--- src/rtl/mem_router.sv ---
// ---------------------------------------------------------------------------
// mem_router
// ---------------------------------------------------------------------------
// Routes the arbiter's single memory port to NSLV memory-mapped targets
// (rom, tim, clic, clint, uart, ram, ...) using a configurable region table.
// Only one transaction is outstanding at a time. The router remembers which
// target owns it, so a ready pulse from any other target is ignored. One
// request that arrives while busy is held in a one-deep buffer; a further
// request is dropped and flagged. Unmapped accesses and accesses whose
// target never answers (timeout) complete with an error response.
//
// Parameters:
//   NSLV     number of targets (1..16)
//   BASE     packed table of region base addresses, region i at [32*i +: 32]
//   TOP      packed table of exclusive region tops,  region i at [32*i +: 32]
//   TIMEOUT  cycles to wait for the owner's ready before forcing an error
//            (0 disables the timeout)
//   REBASE   1: target sees addr - BASE[i]; 0: target sees addr unchanged
//
// Ports:
//   clock, reset        clock and asynchronous active-low reset
//   m_valid/m_instr/m_addr/m_wdata/m_wstrb
//                       request pulse and payload from the arbiter
//   m_rdata/m_error/m_ready
//                       one-cycle response back to the arbiter
//   s_valid             one-hot request pulse to the owning target
//   s_instr/s_addr/s_wdata/s_wstrb
//                       request payload shared by all targets
//   s_rdata/s_ready     per-target response data and ready pulses
//   busy                a transaction is outstanding or the buffer is full
//   overflow            sticky flag: a request had to be dropped
//   fault_addr          address of the most recent error response
// ---------------------------------------------------------------------------
module mem_router #(
   parameter int                 NSLV    = 6,
   parameter logic [NSLV*32-1:0] BASE    = {32'h8000_0000, 32'h1000_0000,
                                            32'h0200_0000, 32'h0C00_0000,
                                            32'h0001_0000, 32'h0000_0000},
   parameter logic [NSLV*32-1:0] TOP     = {32'h8001_0000, 32'h1000_1000,
                                            32'h0201_0000, 32'h0C01_0000,
                                            32'h0002_0000, 32'h0001_0000},
   parameter int                 TIMEOUT = 1024,
   parameter bit                 REBASE  = 1'b1
) (
   input  logic               clock,
   input  logic               reset,
   input  logic               m_valid,
   input  logic               m_instr,
   input  logic [31:0]        m_addr,
   input  logic [31:0]        m_wdata,
   input  logic [3:0]         m_wstrb,
   output logic [31:0]        m_rdata,
   output logic               m_error,
   output logic               m_ready,
   output logic [NSLV-1:0]    s_valid,
   output logic               s_instr,
   output logic [31:0]        s_addr,
   output logic [31:0]        s_wdata,
   output logic [3:0]         s_wstrb,
   input  logic [NSLV*32-1:0] s_rdata,
   input  logic [NSLV-1:0]    s_ready,
   output logic               busy,
   output logic               overflow,
   output logic [31:0]        fault_addr
);

   localparam int OW = (NSLV > 1) ? $clog2(NSLV) : 1;
   localparam int CW = (TIMEOUT > 0) ? $clog2(TIMEOUT + 1) : 1;

   localparam logic [CW-1:0] CNT_LIMIT = (TIMEOUT > 0) ? CW'(TIMEOUT - 1) : '0;
   localparam logic [CW-1:0] CNT_MAX   = '1;

   localparam logic [1:0] IDLE = 2'd0;
   localparam logic [1:0] WAIT = 2'd1;
   localparam logic [1:0] ERR  = 2'd2;

   logic [1:0]    state;
   logic [OW-1:0] owner;
   logic [CW-1:0] cnt;
   logic [31:0]   iss_addr;

   logic          buf_full;
   logic          buf_instr;
   logic [31:0]   buf_addr;
   logic [31:0]   buf_wdata;
   logic [3:0]    buf_wstrb;

   logic          issue;
   logic          src_instr;
   logic [31:0]   src_addr;
   logic [31:0]   src_wdata;
   logic [3:0]    src_wstrb;

   logic          hit_any;
   logic [OW-1:0] hit_idx;
   logic [31:0]   hit_base;

   logic          owner_ready;
   logic [31:0]   owner_rdata;
   logic          timeout_hit;
   logic          done_ok;
   logic          done_to;

   // A new transaction can only start from IDLE. A buffered request always
   // has priority over a fresh pulse so requests are served in arrival order.
   always_comb begin
      issue     = (state == IDLE) && (buf_full || m_valid);
      src_instr = buf_full ? buf_instr : m_instr;
      src_addr  = buf_full ? buf_addr  : m_addr;
      src_wdata = buf_full ? buf_wdata : m_wdata;
      src_wstrb = buf_full ? buf_wstrb : m_wstrb;
   end

   // Region decode. The loop runs from the highest index downwards so the
   // last match written is the lowest index, which wins on overlap.
   always_comb begin
      hit_any  = 1'b0;
      hit_idx  = '0;
      hit_base = '0;
      for (int i = NSLV - 1; i >= 0; i--) begin
         if ((src_addr >= BASE[32*i +: 32]) && (src_addr < TOP[32*i +: 32])) begin
            hit_any  = 1'b1;
            hit_idx  = OW'(i);
            hit_base = BASE[32*i +: 32];
         end
      end
   end

   // Target-side request. The shared payload is held at zero outside a real
   // issue cycle so idle targets never see stale addresses.
   always_comb begin
      s_valid = '0;
      s_instr = 1'b0;
      s_addr  = '0;
      s_wdata = '0;
      s_wstrb = '0;
      if (issue && hit_any) begin
         for (int i = 0; i < NSLV; i++) begin
            s_valid[i] = (hit_idx == OW'(i));
         end
         s_instr = src_instr;
         s_addr  = REBASE ? (src_addr - hit_base) : src_addr;
         s_wdata = src_wdata;
         s_wstrb = src_wstrb;
      end
   end

   // Select the owner's ready/data. Owner is only meaningful in WAIT, so
   // everything downstream is qualified with the state.
   always_comb begin
      owner_ready = 1'b0;
      owner_rdata = '0;
      for (int i = 0; i < NSLV; i++) begin
         if (owner == OW'(i)) begin
            owner_ready = s_ready[i];
            owner_rdata = s_rdata[32*i +: 32];
         end
      end
   end

   // Response generation. A ready from the owner in the same cycle as the
   // timeout limit is a normal completion, hence the !owner_ready term.
   always_comb begin
      timeout_hit = (TIMEOUT != 0) && (cnt == CNT_LIMIT);
      done_ok     = (state == WAIT) && owner_ready;
      done_to     = (state == WAIT) && !owner_ready && timeout_hit;
      m_ready     = done_ok || done_to || (state == ERR);
      m_error     = done_to || (state == ERR);
      m_rdata     = done_ok ? owner_rdata : '0;
      busy        = (state != IDLE) || buf_full;
   end

   // Transaction FSM: owner, timeout counter, issued address and the fault
   // address. Unmapped issues record the fault immediately; timeouts record
   // the originally issued (not rebased) address when they fire.
   always_ff @(posedge clock or negedge reset) begin
      if (!reset) begin
         state      <= IDLE;
         owner      <= '0;
         cnt        <= '0;
         iss_addr   <= '0;
         fault_addr <= '0;
      end else begin
         case (state)
            IDLE: begin
               if (issue) begin
                  iss_addr <= src_addr;
                  if (hit_any) begin
                     owner <= hit_idx;
                     cnt   <= '0;
                     state <= WAIT;
                  end else begin
                     fault_addr <= src_addr;
                     state      <= ERR;
                  end
               end
            end
            WAIT: begin
               if (done_ok || done_to) begin
                  state <= IDLE;
                  if (done_to) begin
                     fault_addr <= iss_addr;
                  end
               end else if (cnt != CNT_MAX) begin
                  cnt <= cnt + 1'b1;
               end
            end
            ERR: begin
               state <= IDLE;
            end
            default: begin
               state <= IDLE;
            end
         endcase
      end
   end

   // One-deep request buffer. In IDLE a full buffer is being issued this
   // cycle, so a simultaneous pulse simply refills it. Outside IDLE a pulse
   // fills an empty buffer or, if it is already full, is dropped and the
   // sticky overflow flag is raised.
   always_ff @(posedge clock or negedge reset) begin
      if (!reset) begin
         buf_full  <= 1'b0;
         buf_instr <= 1'b0;
         buf_addr  <= '0;
         buf_wdata <= '0;
         buf_wstrb <= '0;
         overflow  <= 1'b0;
      end else if (state == IDLE) begin
         if (buf_full) begin
            if (m_valid) begin
               buf_instr <= m_instr;
               buf_addr  <= m_addr;
               buf_wdata <= m_wdata;
               buf_wstrb <= m_wstrb;
            end else begin
               buf_full <= 1'b0;
            end
         end
      end else if (m_valid) begin
         if (!buf_full) begin
            buf_full  <= 1'b1;
            buf_instr <= m_instr;
            buf_addr  <= m_addr;
            buf_wdata <= m_wdata;
            buf_wstrb <= m_wstrb;
         end else begin
            overflow <= 1'b1;
         end
      end
   end

endmodule

--- config.mk ---
export PLATFORM = asap7
export DESIGN_NAME = mem_router
export DESIGN_NICKNAME = d
export VERILOG_FILES = /design/src/rtl/mem_router.sv
export SDC_FILE = /design/constraint.sdc
export NUM_CORES = 1
export LEC_CHECK = 0
export BUFFER_PORTS_ARGS = -buffer_cell BUFx2_ASAP7_75t_R
export CAP_MARGIN = 20
export CORE_ASPECT_RATIO = 1.5
export CORE_UTILIZATION = 55
export CORNER = TC
export DETAILED_ROUTE_END_ITERATION = 8
export MAX_ROUTING_LAYER = M5
export PLACE_DENSITY = 0.95
export SYNTH_ARGS = -nofsm -noshare
export SYNTH_HDL_FRONTEND = slang
export SYNTH_SLANG_ARGS = --single-unit
export TNS_END_PERCENT = 20
--- constraint.sdc ---
# times in ps, capacitances in fF
create_clock -name clock -period 898 [get_ports clock]
set_input_delay 179.6 -clock clock [delete_from_list [all_inputs] [get_ports clock]]
set_output_delay 179.6 -clock clock [all_outputs]
set_load 1 [all_outputs]
==> results.md, run 1 <==
* Crit end category: output pin
* Ports at 413
* Die footprint at ~340 um^2
* Antenna Cells at 0
* Clk pin slew, worst setup/hold paths at approximately 15 ps
* Cts bufs inserted at 17
* Later-pin clock latency in the skew report at approximately 87 ps
* Die W at 15.5 um
* Total global-route track usage at 0.191
* 1st-iter DRT viols at ~370
* Synth Cell Area at 150 um^2
* Share of power burned in combinational logic at 0.490
* FMAX at between 1000 and 1500 MHz
* Fin nets at between 1500 and 2000
* M4 wire len at 737 um
* Area after DPL at ~180 um^2
* Initial DRT Pass Iterations at 4
* M2 wire length at 1.26 mm
* Final hold violation count at 0
* Post-CTS Setup Inserts at 0
* Ratio of final minimum period to clock period at 0.863
* Initial Utilization at 0.560
* Die Y at approximately 22 um
* Final HPWL from detailed placement at about 3.4 mm
* Root buffer cell: BUFx4
* Number of synthesized register bits at around 150
* Area grow syn2layout at 25.8%
* R2r endpoint: fault_addr[4]
* Via Count at about 13000
* LEAKAGE at 0.139 uW
* Sequential element share of the synthesized area at 0.381
* Detail Route Antenna Nets at 0
* Ranking of synthesized cells by area: DFFASRHQNx1 (38%), AO21x1 (8.4%), NOR2x1 (7.7%)
* Worst IR drop on VDD at 2.26 mV
* Sequential share of power at 0.347
* Share of flip-flops with an asynchronous set or reset at 1.00
* Routed WL at ~4.3 mm
* Total gr overflow at 0
* Setup TNS at 0 ps
* Worst R2R Start: buf_full
* Main synth FF type: DFFASRHQNx1
* Std cell rows at 74
* Slew margin rel. at -0.00620
* Worst Path Required at approximately 700 ps
* DR WL/cell at about 2.5 um
* Fin crit period at just under 800 ps
* Sw power at 455 uW
* Hold path cells at 1
* Slew Limit Fails at 14
* Worst min path class: reg -> reg
* Kind of critical path: reg -> out
* Launch point of the critical path: buf_full
* Crit path to: s_wdata[26]
* Synthesized area per cell at ~0.14 um^2
* Cell Pwr Density at between 6000 and 7000 mW/mm^2
* Status: complete, but fails checks
* Sink Count at 151
* CTS Hold Buffers Added at 0
* R2R cell count at 9
* Post-synth top area share at 0.381
* Crit path max fanout at 76
* H-tree Lvls at 4
* Switching share of power at 0.394
* Clock buffer depth at 2
* Fill count at roughly 1400
* Layout cell share with drive strength beyond 1 at 0.408
* Clock skew at between 5 and 6 ps
* Crit path arrival time at between 500 and 600 ps
* RSZ-0062 raised after global routing: false
* Final setup viols at 0
* Synth warn at 1
* Post-CTS sizing at 0
* Vias per cell at 7.50
* M3 wire len at slightly above 2 mm
* Crit start category: flop
* Vias in the first global route at about 12000
* Worst slew pin tran at roughly 320 ps
* # port buffers at roughly 400
* Clock power share at 0.163
* Reg2reg setup slack at ~320 ps
* First-pass GRT wire length at between 6 and 7 mm
* Core box area at approximately 270 um^2
* Failing checks: slew limit
* Max Cap Viol at 0
* Cell Int Power at around 700 uW
* Design area at ~190 um^2
* Post-synth top area cell: DFFASRHQNx1
* Most common cell in the netlist: DFFASRHQNx1
* Largest net degree at the start of global routing at between 100 and 150
* Commonest cells post-synth: DFFASRHQNx1 (151), AO21x1 (144), NOR2x1 (133)
* TritonCTS clock tree: done
* Synth Instances at about 1100
* Netlist cell types at 39
* Routability congestion estimate at roughly 0.73
* Detailed-route DRC error count at 0
## metal layers
| layer | vias up | GRT usage | part of all wire |
|---|---|---|---|
| M1 | 4710 | - | - |
| M2 | 6874 | 0.291 | 0.30 |
| M7 | - | - | 0 |
| M6 | 0 | - | 0 |
| M5 | 0 | 0.0551 | 0.049 |
| M3 | 1251 | 0.295 | 0.48 |
| M4 | 175 | 0.0785 | 0.17 |
## how the worst min path moves through the flow
stage	endpoint	from	slack [ps]
CTS	fault_addr[11]	fault_addr[11]	56
global placement	fault_addr[10]	fault_addr[10]	57
finish	fault_addr[11]	fault_addr[11]	56
floorplan	fault_addr[0]	fault_addr[0]	55
global route	fault_addr[29]	fault_addr[29]	57
detailed placement	fault_addr[4]	fault_addr[4]	57
## area by class of cell
type,count,area [um^2],share of cell area
clock inverter,4,0.365,0.00193
timing repair buffer,410,30.4,0.160
tie,167,7.30,0.0386
clock buffer,27,4.90,0.0259
sequential,151,57.2,0.303
multi-input combinational,771,82.2,0.434
inverter,57,2.52,0.0133
tap,148,4.32,0.0228
## through the flow
step	utilization	cells	power [uW]	worst slack (ps)	hold WS [ps]
after global routing	0.704	1735	1190	120	57.2
after global placement	0.684	1703	953	211	56.6
final	0.704	1735	1160	123	55.8
after CTS	0.704	1735	1150	148	56.3
after floorplan	-	1252	881	283	54.7
after detailed placement	0.685	1704	964	200	56.8
## state kept, by name (all words and copies together) (netlist names)
signal / count
buf_addr: 32
state: 2
buf_full: 1
iss_addr: 32
buf_wstrb: 4
overflow: 1
buf_wdata: 32
owner: 3
cnt: 11
fault_addr: 32
buf_instr: 1
## critical path, stage by stage (launching register included)
cell	delay, ps
DFFASRHQNx1	59
BUFx6f	50
INVx3	41
OR5x1	49
AO221x1	37
AOI21x1	19
AO22x1	42
AND3x1	30
BUFx3	39
OA211x2	49
BUFx2	21
## placed cells by master, fill, tap and decap left out, types with 30 or more instances in the layout
cell / n
NAND2x1: 84
BUFx2: 398
AO211x2: 30
AO22x1: 30
OA21x2: 73
AO21x1: 143
AO221x1: 35
OAI21x1: 36
INVx1: 56
OA211x2: 41
AO32x1: 39
TIEHIx1: 151
AND2x2: 42
NOR2x1: 133
DFFASRHQNx1: 151
## power by group through the flow
stage	Sequential (uW)	Combinational [uW]	Clock [uW]
6_report	402	566	188
5_1_grt	407	591	195
4_1_cts	401	561	189
3_5_place_dp	405	559	0
3_3_place_gp	402	551	0
2_1_floorplan	394	488	0
## cells by family after synthesis
logic type	Yosys count	synth area share
compound gates	452	0.354
xor+xnor	2	0.00213
fa+ha+maj	1	0.000873
buf+inv	163	0.0724
flops	151	0.381
other cells	2	0.000582
simple gates	316	0.190
Power figures use the tool's default switching activity.
==> inputs of run 2 (changes only) <==
Settings changed: CORE_UTILIZATION 55 to 40, PLACE_DENSITY 0.95 to 0.77.
==> results.md, run 2 (synthesis gave the netlist of run 1 again) <==
* Clock skew at roughly 7.2 ps
* Crit path max fanout at 55
* Cell Pwr Density at around 6300 mW/mm^2
* Routability congestion estimate at between 0.6 and 0.7
* Crit start category: flop
* Slew margin rel. at 0.235
* Slowest stage cell, crit path: DFFASRHQNx1
* Die Y at 25.7 um
* Std cell rows at between 80 and 90
* DR WL/cell at about 2.4 um
* Worst IR drop on VDD at around 2.1 mV
* Vias per cell at roughly 7
* Area after DPL at 185 um^2
* Root buffer cell: BUFx8
* Total global-route track usage at 0.144
* Hold Worst Slack at roughly 56 ps
* Reg2reg setup slack at 281 ps
* Ratio of final minimum period to clock period at 0.902
* Slew Limit Fails at 0
* Fin crit period at 810 ps
* Largest net degree at the start of global routing at 82
* # port buffers at roughly 400
* Most frequent cells in the layout: BUFx2 (397), DFFASRHQNx1 (151), TIEHIx1 (151), AO21x1 (143), NOR2x1 (133)
* First-pass GRT wire length at 6.51 mm
* Fill count at about 1900
* Worst path max stage delay at ~160 ps
* Critical path buffers and inverters at 2
* Final WS setup at approximately 88 ps
* H-tree Lvls at 4
* Post-CTS Setup Inserts at 0
* M4 wire len at roughly 600 um
* Status: finished clean
* Via Count at around 13000
* Sink Count at approximately 150
* Total gr overflow at 0
* Vias in the first global route at about 12000
* Post-CTS sizing at 0
* Worst Path Required at about 720 ps
* M3 wire len at around 2.0 mm
* Setup TNS at 0 ps
* Core Util, Final at 0.519
* Initial DRT Pass Iterations at 4
* Worst min path class: reg -> reg
* TritonCTS clock tree: done
* Worst path cell trace: NOR2x1 > AO21x1 > AO22x1 > AO32x1 > AO22x1 > AND3x1 > BUFx3 > OA211x2 > BUFx2
* Ports at slightly above 400
* Max Cap Viol at 0
* RSZ-0062 raised after global routing: false
* FMAX at roughly 1200 MHz
* Final setup viols at 0
* Kind of critical path: reg -> out
* Crit path arrival time at between 600 and 700 ps
* Detailed-route DRC error count at 0
* Clk pin slew, worst setup/hold paths at between 10 and 15 ps
* Core box area at 370 um^2
* M2 wire length at roughly 1.4 mm
* LEAKAGE at ~0.14 uW
* Crit end category: output pin
* Final HPWL from detailed placement at around 3.4 mm
* Worst slew pin tran at around 240 ps
* Later-pin clock latency in the skew report at ~79 ps
* Die W at approximately 18 um
* 1st-iter DRT viols at 429
* FF/Latch Area at 57.2 um^2
* Final hold violation count at 0
* Multi-input gate area at 82.2 um^2
* Die footprint at approximately 460 um^2
* CP top delay family: compound AO/OA/AOI/OAI gates
* Commonest non-fill, non-tap cell in the layout: BUFx2
* Detail Route Antenna Nets at 0
* Area grow syn2layout at 27.8%
* Layout cell share with drive strength beyond 1 at 0.410
* Initial Utilization at 0.406
* Clock buffer depth at 2
* Fin nets at 1848
* Design area at between 150 and 200 um^2
* Antenna Cells at 0
* Cts bufs inserted at 17
* CP most frequent cell: AO22x1
* Routed WL at 4.27 mm
* CTS Hold Buffers Added at 0
* Dpl ws at roughly 190 ps
## run 2: report_power, final
group / switching, uW / total (uW) / internal [uW] / leakage, uW
clock network: 84.5 / 246 / 161 / 0.0110
registers: 82.7 / 407 / 325 / 0.0260
logic: 292 / 554 / 262 / 0.106
total: 459 / 1210 / 748 / 0.143
## run 2: routing by layer
metal  track usage  part of all wire
M2           0.231              0.33
M3           0.220              0.48
M4          0.0489              0.14
M5          0.0429             0.051
M6               -                 0
M7               -                 0
## run 2: layout make-up
type,instances,share of cell area
sequential,151,0.298
clock buffer,27,0.0360
multi-input combinational,771,0.427
tie,167,0.0380
clock inverter,5,0.00197
timing repair buffer,413,0.159
inverter,57,0.0131
tap,174,0.0264
## run 2: worst paths after layout
check / from / to / cells after the start
setup reg to reg: buf_full / fault_addr[6] / 9
hold reg to reg: fault_addr[1] / fault_addr[1] / 1
hold / removal: fault_addr[1] / fault_addr[1] / 1
max in group asynchronous: reset / buf_addr[25] / 2
setup / recovery: buf_full / s_wdata[12] / 9
min in group asynchronous: reset / fault_addr[10] / 1
## run 2: stage by stage
| stage | instances | power, uW |
|---|---|---|
| CTS | 1765 | 1210 |
| floorplan | 1252 | 881 |
| global placement | 1731 | 958 |
| global route | 1765 | 1250 |
| finish | 1765 | 1210 |
| detailed placement | 1733 | 964 |
==> inputs of run 3 (changes only) <==
Settings changed: RECOVER_POWER set to 100.
==> results.md, run 3 (synthesis gave the netlist of run 1 again) <==
* Clock skew at 7.20 ps
* Routed WL at 4.27 mm
* DR WL/cell at 2.42 um
* Worst path max stage delay at ~160 ps
* Kind of critical path: reg -> out
* Crit path arrival time at approximately 650 ps
* Worst IR drop on VDD at 2.05 mV
* Layout cell share with drive strength beyond 1 at 0.409
* LEAKAGE at between 0.1 and 0.15 uW
* Commonest non-fill, non-tap cell in the layout: BUFx2
* # port buffers at 396
* R2R cell count at 9
* Worst path cell trace: NOR2x1 > AO21x1 > AO22x1 > AO32x1 > AO22x1 > AND3x1 > BUFx2 > OA211x2 > BUFx2
* TritonCTS clock tree: done
* Slew margin rel. at -0.141
* Std cell rows at 87
* Slew Limit Fails at approximately 250
* Die W at between 15 and 20 um
* Clock buffer depth at 2
* Ratio of final minimum period to clock period at 0.925
* Detail Route Antenna Nets at 0
* Hold path start: fault_addr[1]
* Post-CTS Setup Inserts at 0
* Tot Pwr at approximately 1200 uW
* Fin crit period at between 800 and 900 ps
* R2r endpoint: fault_addr[6]
* Setup TNS at 0 ps
* Via Count at 12690
* Crit start category: flop
* Total gr overflow at 0
* Cts bufs inserted at 17
* Core box area at 370 um^2
* Sink Count at roughly 150
* Vias per cell at about 7
* Total global-route track usage at 0.144
* Worst slew pin tran at 365 ps
* Hold path cells at 1
* FMAX at approximately 1200 MHz
* Ports at ~410
* Final hold violation count at 0
* Worst R2R Start: buf_full
* Most frequent cells in the layout: BUFx2 (409), DFFASRHQNx1 (151), TIEHIx1 (151), AO21x1 (144), NOR2x1 (133)
* 1st-iter DRT viols at about 400
* Initial DRT Pass Iterations at 5
* Failing checks: slew limit
* Area grow syn2layout at 27.5%
* Die footprint at 459 um^2
* Vias in the first global route at 11696
* Final HPWL from detailed placement at between 3 and 4 mm
* Cell Pwr Density at roughly 6300 mW/mm^2
* Worst Path Required at approximately 720 ps
* Slowest stage cell, crit path: DFFASRHQNx1
* Crit path max fanout at between 50 and 60
* Crit end category: output pin
* Dpl ws at around 190 ps
* Final setup viols at 0
* RSZ-0062 raised after global routing: false
* Later-pin clock latency in the skew report at 79 ps
* Root buffer cell: BUFx8
* Reg2reg setup slack at 166 ps
* CTS Hold Buffers Added at 0
* Min-Delay Endpoint: fault_addr[1]
* Max Cap Viol at 0
* Detailed-route DRC error count at 0
* Largest net degree at the start of global routing at 82
* Clk pin slew, worst setup/hold paths at 12 ps
* Worst min path class: reg -> reg
* Post-CTS sizing at 0
* Status: complete, but fails checks
* Die Y at about 26 um
* Initial Utilization at 0.406
* Fin nets at between 1500 and 2000
* Antenna Cells at 0
* Routability congestion estimate at 0.657
* First-pass GRT wire length at around 6.5 mm
* H-tree Lvls at 4
* Final WS setup at roughly 67 ps
-- run 3: changes by cell type in the layout (fill, tap and decap cells not counted) --
| cell | previous run | this run |
|---|---|---|
| BUFx2 | 397 | 409 |
| BUFx3 | 14 | 6 |
| BUFx6f | 2 | 0 |
| AO21x1 | 143 | 144 |
| AO21x2 | 2 | 1 |
| BUFx10 | 3 | 2 |
| BUFx4 | 1 | 0 |
| NAND3x1 | 4 | 5 |
| NAND3x2 | 1 | 0 |
-- run 3: how the worst max path moves through the flow --
stage / from / slack, ps / endpoint / cells past startpoint
CTS: buf_full / 104 / s_wdata[12] / 9
detailed placement: buf_full / 191 / s_wdata[12] / 9
global route: buf_full / 47 / s_wdata[12] / 8
global placement: m_addr[27] / 204 / s_wdata[16] / 10
floorplan: m_addr[31] / 283 / s_wdata[29] / 8
finish: buf_full / 67 / s_wdata[12] / 9
-- run 3: layer usage --
metal  wire length, um  share of wire  GRT usage
M2                1400           0.33      0.231
M3                2030           0.48      0.220
M4                 610           0.14     0.0489
M5                 229          0.054     0.0429
M6                   0              0          -
M7                   0              0          -
-- run 3: critical path, delay by kind of cell (launching register included) --
family                 cells  cell delay (ps)
and+or+nand+nor            2               78
DFF                        1              161
buffers and inverters      2               77
AOI/OAI and AO/OA          5              224
-- run 3: through the flow --
| step | utilization | hold slack (ps) | cells | area, um^2 |
|---|---|---|---|---|
| 6_report | 0.517 | 55.9 | 1765 | 192 |
| 5_1_grt | 0.517 | 58.4 | 1765 | 192 |
| 4_1_cts | 0.519 | 56.7 | 1765 | 192 |
| 3_5_place_dp | 0.499 | 56.9 | 1733 | 185 |
| 3_3_place_gp | 0.498 | 56.5 | 1731 | 185 |
| 2_1_floorplan | - | 54.7 | 1252 | 158 |
-- run 3: report_power, final --
part           switching, uW  total, uW  internal, uW  leakage (uW)
sequential              82.7        408           325        0.0260
combinational            292        557           265         0.105
clock                   84.3        245           161        0.0110
total                    459       1210           751         0.142
-- run 3: final cells by class --
type                            count  area, um^2
Clock buffer                       27        6.91
Tap cell                          174        5.07
Timing Repair Buffer              413        30.2
Fill cell                        1896         179
Tie cell                          167        7.30
Inverter                           57        2.52
Multi-Input combinational cell    771        82.0
Clock inverter                      5       0.379
Sequential cell                   151        57.2
